<file path="config.mk">
export PLATFORM = ihp-sg13g2
export DESIGN_NAME = sec_timer
export DESIGN_NICKNAME = d
export VERILOG_FILES = /design/src/rtl/sec_timer.sv
export SDC_FILE = /design/constraint.sdc
export NUM_CORES = 1
export LEC_CHECK = 0
export BUFFER_PORTS_ARGS = -buffer_cell sg13g2_buf_2
export CORE_MARGIN = 35
export CORE_UTILIZATION = 40
export CTS_CLUSTER_SIZE = 7
export DETAILED_ROUTE_END_ITERATION = 10
export HOLD_SLACK_MARGIN = 0.12
export PLACE_DENSITY = 0.66
export SETUP_SLACK_MARGIN = 0.05
export SLEW_MARGIN = 20
export SYNTH_ARGS = -nofsm -noshare
export SYNTH_HDL_FRONTEND = slang
export SYNTH_SLANG_ARGS = --single-unit
</file>
<file path="constraint.sdc">
create_clock -name clk -period 1.7 [get_ports clk]
set_input_delay 0.085 -clock clk [delete_from_list [all_inputs] [get_ports clk]]
set_output_delay 0.085 -clock clk [all_outputs]
set_load 0.01 [all_outputs]
</file>
<file path="src/rtl/sec_timer.sv">
// sec_timer: seconds timer with prescaler, one-shot/periodic modes, pause and clear.
module sec_timer #(
  parameter int CLK_HZ = 100000000,
  parameter int SEC_W  = 4,
  parameter int PRE_W  = 27
) (
  input  logic             clk,
  input  logic             reseta,
  input  logic             start,
  input  logic             clear,
  input  logic             pause,
  input  logic             mode,
  input  logic [SEC_W-1:0] limit,
  output logic [SEC_W-1:0] timeout,
  output logic             tick,
  output logic             expired,
  output logic             running,
  output logic             done_reset
);
  typedef enum logic [1:0] {IDLE, RUN, PAUSED, DONE} state_t;
  state_t state, state_n;
  logic [PRE_W-1:0] pre, pre_n;
  logic [SEC_W-1:0] lim_q, to_n, to_inc;
  logic mode_q, clear_q, cnt, wrap, hit, tick_n, exp_n;
  assign to_inc = timeout + SEC_W'(1);
  assign wrap   = pre == PRE_W'(CLK_HZ - 1);
  assign hit    = to_inc == lim_q;
  // PAUSED with pause released counts on that same edge, so a pause of N cycles delays by exactly N
  assign cnt    = (state == RUN || state == PAUSED) && !pause && !clear && !start;
  always_ff @(posedge clk) begin
    if (!reseta) state <= IDLE;
    else state <= state_n;
  end
  always_comb begin
    state_n = clear ? IDLE
            : start ? (limit == '0 ? DONE : RUN)
            : (state == IDLE || state == DONE) ? state
            : pause ? PAUSED
            : (wrap && hit && !mode_q) ? DONE : RUN;
  end
  always_comb begin
    pre_n  = (clear || start) ? '0 : !cnt ? pre : wrap ? '0 : pre + PRE_W'(1);
    to_n   = (clear || start) ? '0 : !(cnt && wrap) ? timeout : (hit && mode_q) ? '0 : to_inc;
    tick_n = cnt && wrap;
    exp_n  = clear ? 1'b0 : start ? (limit == '0) : (cnt && wrap && hit);
  end
  always_ff @(posedge clk) begin
    if (!reseta) begin
      pre        <= '0;
      timeout    <= '0;
      tick       <= 1'b0;
      expired    <= 1'b0;
      running    <= 1'b0;
      done_reset <= 1'b1;
      clear_q    <= 1'b0;
      lim_q      <= '0;
      mode_q     <= 1'b0;
    end else begin
      pre        <= pre_n;
      timeout    <= to_n;
      tick       <= tick_n;
      expired    <= exp_n;
      running    <= state_n == RUN || state_n == PAUSED;
      done_reset <= clear && !clear_q;
      clear_q    <= clear;
      lim_q      <= (start && !clear) ? limit : lim_q;
      mode_q     <= (start && !clear) ? mode : mode_q;
    end
  end
endmodule

</file>
==> results.cfg, run 1 <==
[worst_setup_path]
reg2regPathDepth = 7
critPathKind = in2reg
path_max_fanout = 6
r2r-start = pre[5]
rrSetupSlack_ns = 0.23
critPathArrivalTime_ns = 1.60
crit_start = start
critPathCaptureType = flip-flop
critPathLaunchType = primary input
r2r_end = pre[24]
crit_required_ns = 1.81

[placement]
dpl_cell_area_sq_mm = 0.00450
io_buffer_count = 17
post-dp-hpwl_um = 4920
post-place-ws_ns = 0.242
gp_congestion = 0.496

[global_routing]
antenna_found_initial = 0
grt_max_degree = 9
grt_overflow = 0
grt_pass1_wl_um = 10300
grt_pass1_vias = 1767
groute.usage.overall_pct = 3.15

[logic_synthesis]
yosys_warnings = 1
syn_area_per_cell_sq_um = 17.3
synth_top_area_share_pct = 52.4
synth-main-ff-cell = dfrbpq_1
synth_area_sq_mm = 0.00402
ys_ff_latch = 43
ys_seq_area_share_pct = 52.4
synth_cell_types = 30
yosys-top-cells-area = dfrbpq_1 52%, xor2_1 7.9%, nor2_1 5.6%
yosysMostFrequentCell = dfrbpq_1
synth_common_cells = 43 x dfrbpq_1, 31 x nor2_1, 22 x xor2_1
yosys.area.top_type = dfrbpq_1
synth_cells = 232

[sta]
hold_viol = 0
max_freq_mhz = 673
fin_ws_ns = 0.214
period_needed_ns = 1.49
fin_setup_tns_ns = 0
rsz0062_at_grt = no
setup_viol = 0
drv_slew = 0
relSlewSlack_pct = 88.5
final.period_utilization_pct = 87.4
drv_fanout = 0
finalClockSkew_ns = 0.00543
worstMarginPinSlew_ns = 0.288

[power_and_ir_drop]
p_clk_share_pct = 23.0
intPower_uw = 1610
comb_power_share_pct = 3.8
p_leak_uw = 0.305
irDropWorstVdd_uv = 2010
p_per_area_mw_per_mm2 = 393
power_frac_seq_pct = 73.2
p_switching_uw = 276
swShare_pct = 14.6

[clocking]
path_clk_slew_ns = 0.05
numCtsBuffers = 9
tritoncts = built
ctsLongestPathBuffers = 2
clock-root-buffer = buf_4
cts_sinks = 43
post-cts-setup-buffers = 0
clk_latency_ns = 0.23
htree_num_levels = 3

[drt]
drc = 0
routed_wl_um = 6410
antenna_left = 0
wl_per_cell_um = 20.2
vias_per_cell = 5.44
wl_metal2_um = 3560
route.metal4.wl_um = 65
vias = 1731
route.metal3.wl_um = 2790
drt_iter0_drc = 61
firstDrtPassIters = 4

[layout]
finalInstanceArea_sq_mm = 0.00479
nNetsFinal = 325
syn2layout_area_growth_pct = 19.3
antenna_cells = 0
final_layout_size_suffix_gt1_share_pct = 10.1

[floorplanning]
die_w_um = 170
die_h_um = 170
initial_utilization_pct = 42.6
tap_cells = 0
rows = 25
dieArea_sq_mm = 0.0290
coreArea_sq_mm = 0.00943
io_pins = 18

[hold_path]
min_from = clear_q
hold_depth = 1
hold_class = reg2reg
hold_end = done_reset

[job]
max_cap_viol_count = 0

[status]
status = finished clean
==> what timing repair did <==
item                      in CTS  in global routing
hold endpoints to repair      11                  0
hold buffers                   8                  0
resized for setup              0                  0
==> layout by cell type, fill, tap and decap left out, drive strengths merged, types with 4 or more instances in the layout <==
cell,netlist,layout
buf,6,37
xor2,22,22
dlygate4sd3,0,8
xnor2,9,9
a21oi,9,9
nand4,14,14
tiehi,1,43
nand2b,4,4
dfrbpq,43,43
nand2,20,20
and3,4,4
nor4,5,5
nor3,9,9
inv,8,13
nor2,32,32
nand3,14,14
and4,4,4
a21o,4,4
o21ai,12,12
==> state kept, by name, indices dropped and copies added (netlist names) <==
register,count
state,2
lim_q,4
tick,1
done_reset,1
mode_q,1
clear_q,1
running,1
pre,27
expired,1
timeout,4
==> critical path, cell delays in order <==
cell	delay (ns)
dlygate4sd3_1	0.36
buf_2	0.10
nor3_2	0.15
nand4_1	0.12
buf_1	0.14
nor4_2	0.28
nand4_1	0.19
xor2_1	0.12
nor2_1	0.05
==> power groups by stage <==
stage	Clock, uW	Combinational, uW	Sequential, uW
5_1_grt	482	81.1	1380
6_report	432	71.9	1380
2_1_floorplan	0	37.2	1400
3_5_place_dp	0	59.1	1400
3_3_place_gp	0	58.0	1400
4_1_cts	445	70.3	1380
==> layer usage <==
metal | vias up | part of all wire (%) | GRT usage (%)
Metal1 | 963 | - | -
Metal2 | 752 | 55 | 7.96
Metal3 | 16 | 43 | 4.97
Metal4 | 0 | 1.0 | 0
Metal5 | - | 0 | 0
==> kinds of logic (layout without fill, tap and decap cells) <==
kind of cell    count (synthesis)  in the layout  share of synthesized area [%]
compound gates                 27             27                           6.73
xor+xnor                       31             31                           11.2
buf+inv                        14             58                           2.39
flops                          43             43                           52.4
mux                             1              1                          0.452
other cells                     1             43                          0.181
simple gates                  115            115                           26.6
==> worst max-delay path by stage <==
stage | end | slack [ns]
floorplan | pre[19] | 0.32
finish | pre[24] | 0.21
global placement | pre[15] | 0.27
global route | pre[24] | 0.12
detailed placement | pre[24] | 0.24
CTS | pre[24] | 0.22
==> cell type report <==
| cell class | count | area (sq um) |
|---|---|---|
| clock buffers | 9 | 131 |
| clock inverters | 5 | 27.2 |
| repair buffers | 36 | 365 |
| fillers | 556 | 4640 |
| flip-flops and latches | 43 | 2110 |
| inverters | 8 | 43.5 |
| multi-input cells | 174 | 1810 |
| tie cells | 43 | 312 |
==> per-stage QoR <==
stage	util, %	std cells	hold slack, ns	total power (uW)
2_1_floorplan	-	274	0.150	1430
3_3_place_gp	47.7	296	0.250	1450
3_5_place_dp	47.7	296	0.254	1460
4_1_cts	50.8	318	0.258	1890
5_1_grt	50.8	318	0.289	1940
6_report	50.8	318	0.258	1880
(Power assumes the default switching activity.)
==> run 2, diff against run 1 <==
--- a/config.mk
+++ b/config.mk
@@ -6,8 +6,8 @@
 export NUM_CORES = 1
 export LEC_CHECK = 0
 export BUFFER_PORTS_ARGS = -buffer_cell sg13g2_buf_2
-export CORE_MARGIN = 35
 export CORE_UTILIZATION = 40
+export CTS_BUF_LIST = sg13g2_buf_4 sg13g2_buf_8
 export CTS_CLUSTER_SIZE = 7
 export DETAILED_ROUTE_END_ITERATION = 10
 export HOLD_SLACK_MARGIN = 0.12
==> results.cfg, run 2 (synthesis gave the netlist of run 1 again) <==
[status]
status = finished clean

[global_routing]
grt_pass1_vias = 1730
antenna_found_initial = 0
grt_overflow = 0
grt_max_degree = 9
grt_pass1_wl_um = 10000
groute.usage.overall_pct = 4.92

[floorplanning]
initial_utilization_pct = 40.9
io_pins = 18
die_w_um = 135
coreArea_sq_mm = 0.00981
dieArea_sq_mm = 0.0183
die_h_um = 135
rows = 26
tap_cells = 0

[drt]
drc = 0
wl_per_cell_um = 18.5
routed_wl_um = 5950
drt_iter0_drc = 119
vias_per_cell = 5.24
firstDrtPassIters = 4
vias = 1683
antenna_left = 0

[placement]
post-dp-hpwl_um = 4330
gp_congestion = 0.464
io_buffer_count = 17

[worst_setup_path]
crit_path_top_delay_cell = dlygate4sd3_1
critical_path.cell_chain = and3_2, nand4_1, buf_2, nor4_2, buf_2, nand2_1, a21oi_1, dlygate4sd3_1
critPathArrivalTime_ns = 1.63
critPathCaptureType = flip-flop
crit_start = pre[13]
critPathLaunchType = flip-flop
rrSetupSlack_ns = 0.19
r2r-start = pre[13]
crit_top_cell = buf_2
path_max_fanout = 5
critPathKind = reg2reg
critPathMaxStageDelay_ns = 0.36
crit_required_ns = 1.82

[power_and_ir_drop]
irDropWorstVdd_uv = 2510
p_per_area_mw_per_mm2 = 389
p_leak_uw = 0.328

[hold_path]
min_from = pause
hold_class = in2reg

[sta]
hold_ws_ns = 0.247
period_needed_ns = 1.51
final.period_utilization_pct = 89.0
rsz0062_at_grt = no
finalClockSkew_ns = 0.00552
drv_slew = 0
setup_viol = 0
fin_setup_tns_ns = 0
relSlewSlack_pct = 88.7
drv_fanout = 0
max_freq_mhz = 661
worstMarginPinSlew_ns = 0.284
hold_viol = 0

[layout]
nNetsFinal = 328
regArea_sq_mm = 0.00211
syn2layout_area_growth_pct = 20.8
top_regs = pre x27, lim_q x4, timeout x4
max_flop_register = pre
num-fill-cells = 571
final_layout_size_suffix_gt1_share_pct = 11.2
multi_input_area_sq_mm = 0.00181
antenna_cells = 0
largest_reg_flops = 27
final_cell_mix = 43 x dfrbpq_1, 43 x tiehi, 31 x nor2_1

[clocking]
htree_num_levels = 3
clock-root-buffer = buf_4
clk_latency_ns = 0.23
cts_sinks = 43
numCtsBuffers = 9
tritoncts = built
path_clk_slew_ns = 0.05
ctsLongestPathBuffers = 2

[job]
max_cap_viol_count = 0
==> run 2: cell types whose count changed in the layout (fill, tap and decap cells not counted), sizes merged <==
| cell | change |
|---|---|
| dlygate4sd3 | +3 |
==> run 2: worst paths after layout <==
| kind | to | cells past startpoint |
|---|---|---|
| max reg2reg | expired | 8 |
| min reg2reg | lim_q[0] | 2 |
| min | state[0] | 5 |
| max | expired | 8 |
==> run 2: power by group <==
part,switching (uW),internal (uW)
Sequential,4.08,1370
Combinational,40.9,32.4
Clock,232,203
Total,277,1610
==> run 2: metrics by stage <==
| stage | util [%] | cells | power [uW] | setup slack (ns) | cell area [sq um] |
|---|---|---|---|---|---|
| floorplan | - | 274 | 1430 | 0.318 | 4320 |
| global placement | 45.9 | 295 | 1450 | 0.276 | 4500 |
| detailed placement | 45.9 | 295 | 1450 | 0.202 | 4500 |
| CTS | 49.3 | 320 | 1910 | 0.0711 | 4840 |
| global route | 49.4 | 321 | 1960 | 0.0690 | 4850 |
| finish | 49.4 | 321 | 1890 | 0.187 | 4850 |
==> run 2: final cells by class <==
cell class / instances / area share, %
Inverter: 8 / 0.898
Sequential cell: 43 / 43.4
Tie cell: 43 / 6.43
Clock buffer: 9 / 2.69
Timing Repair Buffer: 39 / 8.75
Multi-Input combinational cell: 174 / 37.2
Clock inverter: 5 / 0.561
==> run 2: what timing repair did <==
action | in CTS | in global routing
resized for setup | 0 | 3
endpoints found under the hold margin | 11 | 0
setup buffers | 0 | 1
endpoints found under the setup margin | 0 | 1
hold buffers | 11 | 0
==> run 2: worst max-delay path: cells and delay by family, from the launching register on <==
family	cells	cell delay [ns]
buf+inv	3	0.61
flops	1	0.21
simple gates	4	0.51
compound gates	1	0.07
==> run 2: routing by layer <==
metal   routed length [um]  track usage (%)  up-vias
Metal5                   0                0        -
Metal4                  96                0        0
Metal3                2470             7.54       16
Metal2                3390             12.7      697
Metal1                   -                -      970
==> run 3, diff against run 2 <==
--- a/config.mk
+++ b/config.mk
@@ -6,12 +6,13 @@
 export NUM_CORES = 1
 export LEC_CHECK = 0
 export BUFFER_PORTS_ARGS = -buffer_cell sg13g2_buf_2
-export CORE_UTILIZATION = 40
+export CORE_ASPECT_RATIO = 1.5
+export CORE_UTILIZATION = 45
 export CTS_BUF_LIST = sg13g2_buf_4 sg13g2_buf_8
 export CTS_CLUSTER_SIZE = 7
 export DETAILED_ROUTE_END_ITERATION = 10
 export HOLD_SLACK_MARGIN = 0.12
-export PLACE_DENSITY = 0.66
+export PLACE_DENSITY = 0.72
 export SETUP_SLACK_MARGIN = 0.05
 export SLEW_MARGIN = 20
 export SYNTH_ARGS = -nofsm -noshare
==> results.cfg, run 3 (synthesis gave the netlist of run 1 again) <==
[layout]
max_flop_register = pre
syn2layout_area_growth_pct = 19.6
nNetsFinal = 326
antenna_cells = 0
finalInstanceArea_sq_mm = 0.00481
final_cell_mix = 43 x dfrbpq_1, 43 x tiehi, 31 x nor2_1
multi_input_area_sq_mm = 0.00181
final_layout_size_suffix_gt1_share_pct = 11.3
num-fill-cells = 503
regArea_sq_mm = 0.00211
largest_reg_flops = 27
top_regs = pre x27, lim_q x4, timeout x4

[global_routing]
grt_overflow = 0
grt_pass1_vias = 1726
grt_use_metal4_pct = 0
busiest_layer = Metal2
groute.usage.overall_pct = 5.66
use_metal2_pct = 16.3
grt_max_degree = 9
grt_pass1_wl_um = 10300
antenna_found_initial = 0
use_metal3_pct = 7.52

[power_and_ir_drop]
irDropWorstVdd_uv = 5890
p_per_area_mw_per_mm2 = 391
p_leak_uw = 0.259
p_switching_uw = 271
power_frac_seq_pct = 73.4
intPower_uw = 1610
comb_power_share_pct = 3.8
p_clk_share_pct = 22.8
swShare_pct = 14.4

[worst_setup_path]
critPathLaunchType = flip-flop
rrSetupSlack_ns = 0.21
r2r-start = pre[0]
critPathCaptureType = flip-flop
crit_required_ns = 1.81
critPathKind = reg2reg
reg2regPathDepth = 7
critPathArrivalTime_ns = 1.60
path_max_fanout = 6
r2r_end = pre[24]

[hold_path]
hold_end = state[0]
hold_class = in2reg
hold_depth = 5
min_from = pause

[sta]
relSlewSlack_pct = 88.9
setup_viol = 0
drv_slew = 0
hold_viol = 0
rsz0062_at_grt = no
period_needed_ns = 1.49
worstMarginPinSlew_ns = 0.279
hold_ws_ns = 0.242
drv_fanout = 0
max_freq_mhz = 670
finalClockSkew_ns = 0.00527
fin_setup_tns_ns = 0
final.period_utilization_pct = 87.8

[floorplanning]
rows = 30
initial_utilization_pct = 46.1
tap_cells = 0
dieArea_sq_mm = 0.0169
die_h_um = 151
coreArea_sq_mm = 0.00871
io_pins = 18
die_w_um = 112

[clocking]
tritoncts = built
htree_num_levels = 3
clock-root-buffer = buf_4
ctsLongestPathBuffers = 2
numCtsBuffers = 9
clk_latency_ns = 0.23
path_clk_slew_ns = 0.04
cts_resized = 0
cts_sinks = 43

[drt]
vias_per_cell = 5.42
routed_wl_um = 6240
drt_iter0_drc = 114
wl_per_cell_um = 19.6
antenna_left = 0
firstDrtPassIters = 4
vias = 1729
drc = 0

[job]
max_cap_viol_count = 0

[placement]
io_buffer_count = 17
post-dp-hpwl_um = 4700
dpl_cell_area_sq_mm = 0.00448
gp_congestion = 0.525

[status]
status = finished clean
run 3: cell types whose count changed in the layout (fill, tap and decap cells not counted):
cell,previous run,this run
and3_1,3,4
buf_2,19,21
buf_4,10,9
dlygate4sd3_1,11,8
and3_2,1,0
run 3: metrics by stage:
stage                     cells  total power (uW)  util, %  worst slack [ns]
final                       319              1880     55.2             0.207
after global routing        319              1940     55.2            0.0730
after CTS                   315              1890     54.8             0.104
after detailed placement    293              1460     51.5             0.122
after global placement      293              1450     51.5             0.213
after floorplan             274              1430        -             0.318
run 3: worst max-delay path by stage:
stage,from,end
detailed placement,pre[13],pre[24]
finish,pre[0],pre[24]
global placement,pre[1],pre[24]
global route,pre[5],pre[24]
CTS,pre[13],pre[24]
floorplan,pre[1],pre[19]
run 3: area by class of cell:
class / count / area share (%)
Multi-Input combinational cell: 174 / 37.6
Sequential cell: 43 / 43.8
Clock inverter: 5 / 0.566
Tie cell: 43 / 6.49
Timing Repair Buffer: 37 / 7.89
Inverter: 8 / 0.906
Clock buffer: 9 / 2.72
run 3: metal layers:
layer	vias to the layer above	routed length, um
Metal2	746	3880
Metal3	16	2290
Metal5	-	0
Metal4	0	68
Metal1	967	-
run 3: power by group through the flow:
stage | Sequential, uW | Clock (uW) | Combinational, uW
6_report | 1380 | 428 | 71.6
5_1_grt | 1380 | 484 | 81.6
4_1_cts | 1380 | 442 | 69.6
3_5_place_dp | 1400 | 0 | 58.6
3_3_place_gp | 1400 | 0 | 57.9
2_1_floorplan | 1400 | 0 | 37.2
run 3: what timing repair did:
action                     in CTS  in global routing
setup endpoints to repair       0                  6
setup buffers                   0                  4
hold buffers                    8                  0
hold endpoints to repair       12                  0
run 3: critical path: stages, from the launching register on:
cell      delay (ns)
dfrbpq_1        0.23
and4_2          0.22
nand4_1         0.28
nor4_2          0.19
buf_2           0.15
nand4_1         0.14
xor2_1          0.12
nor2_1          0.05
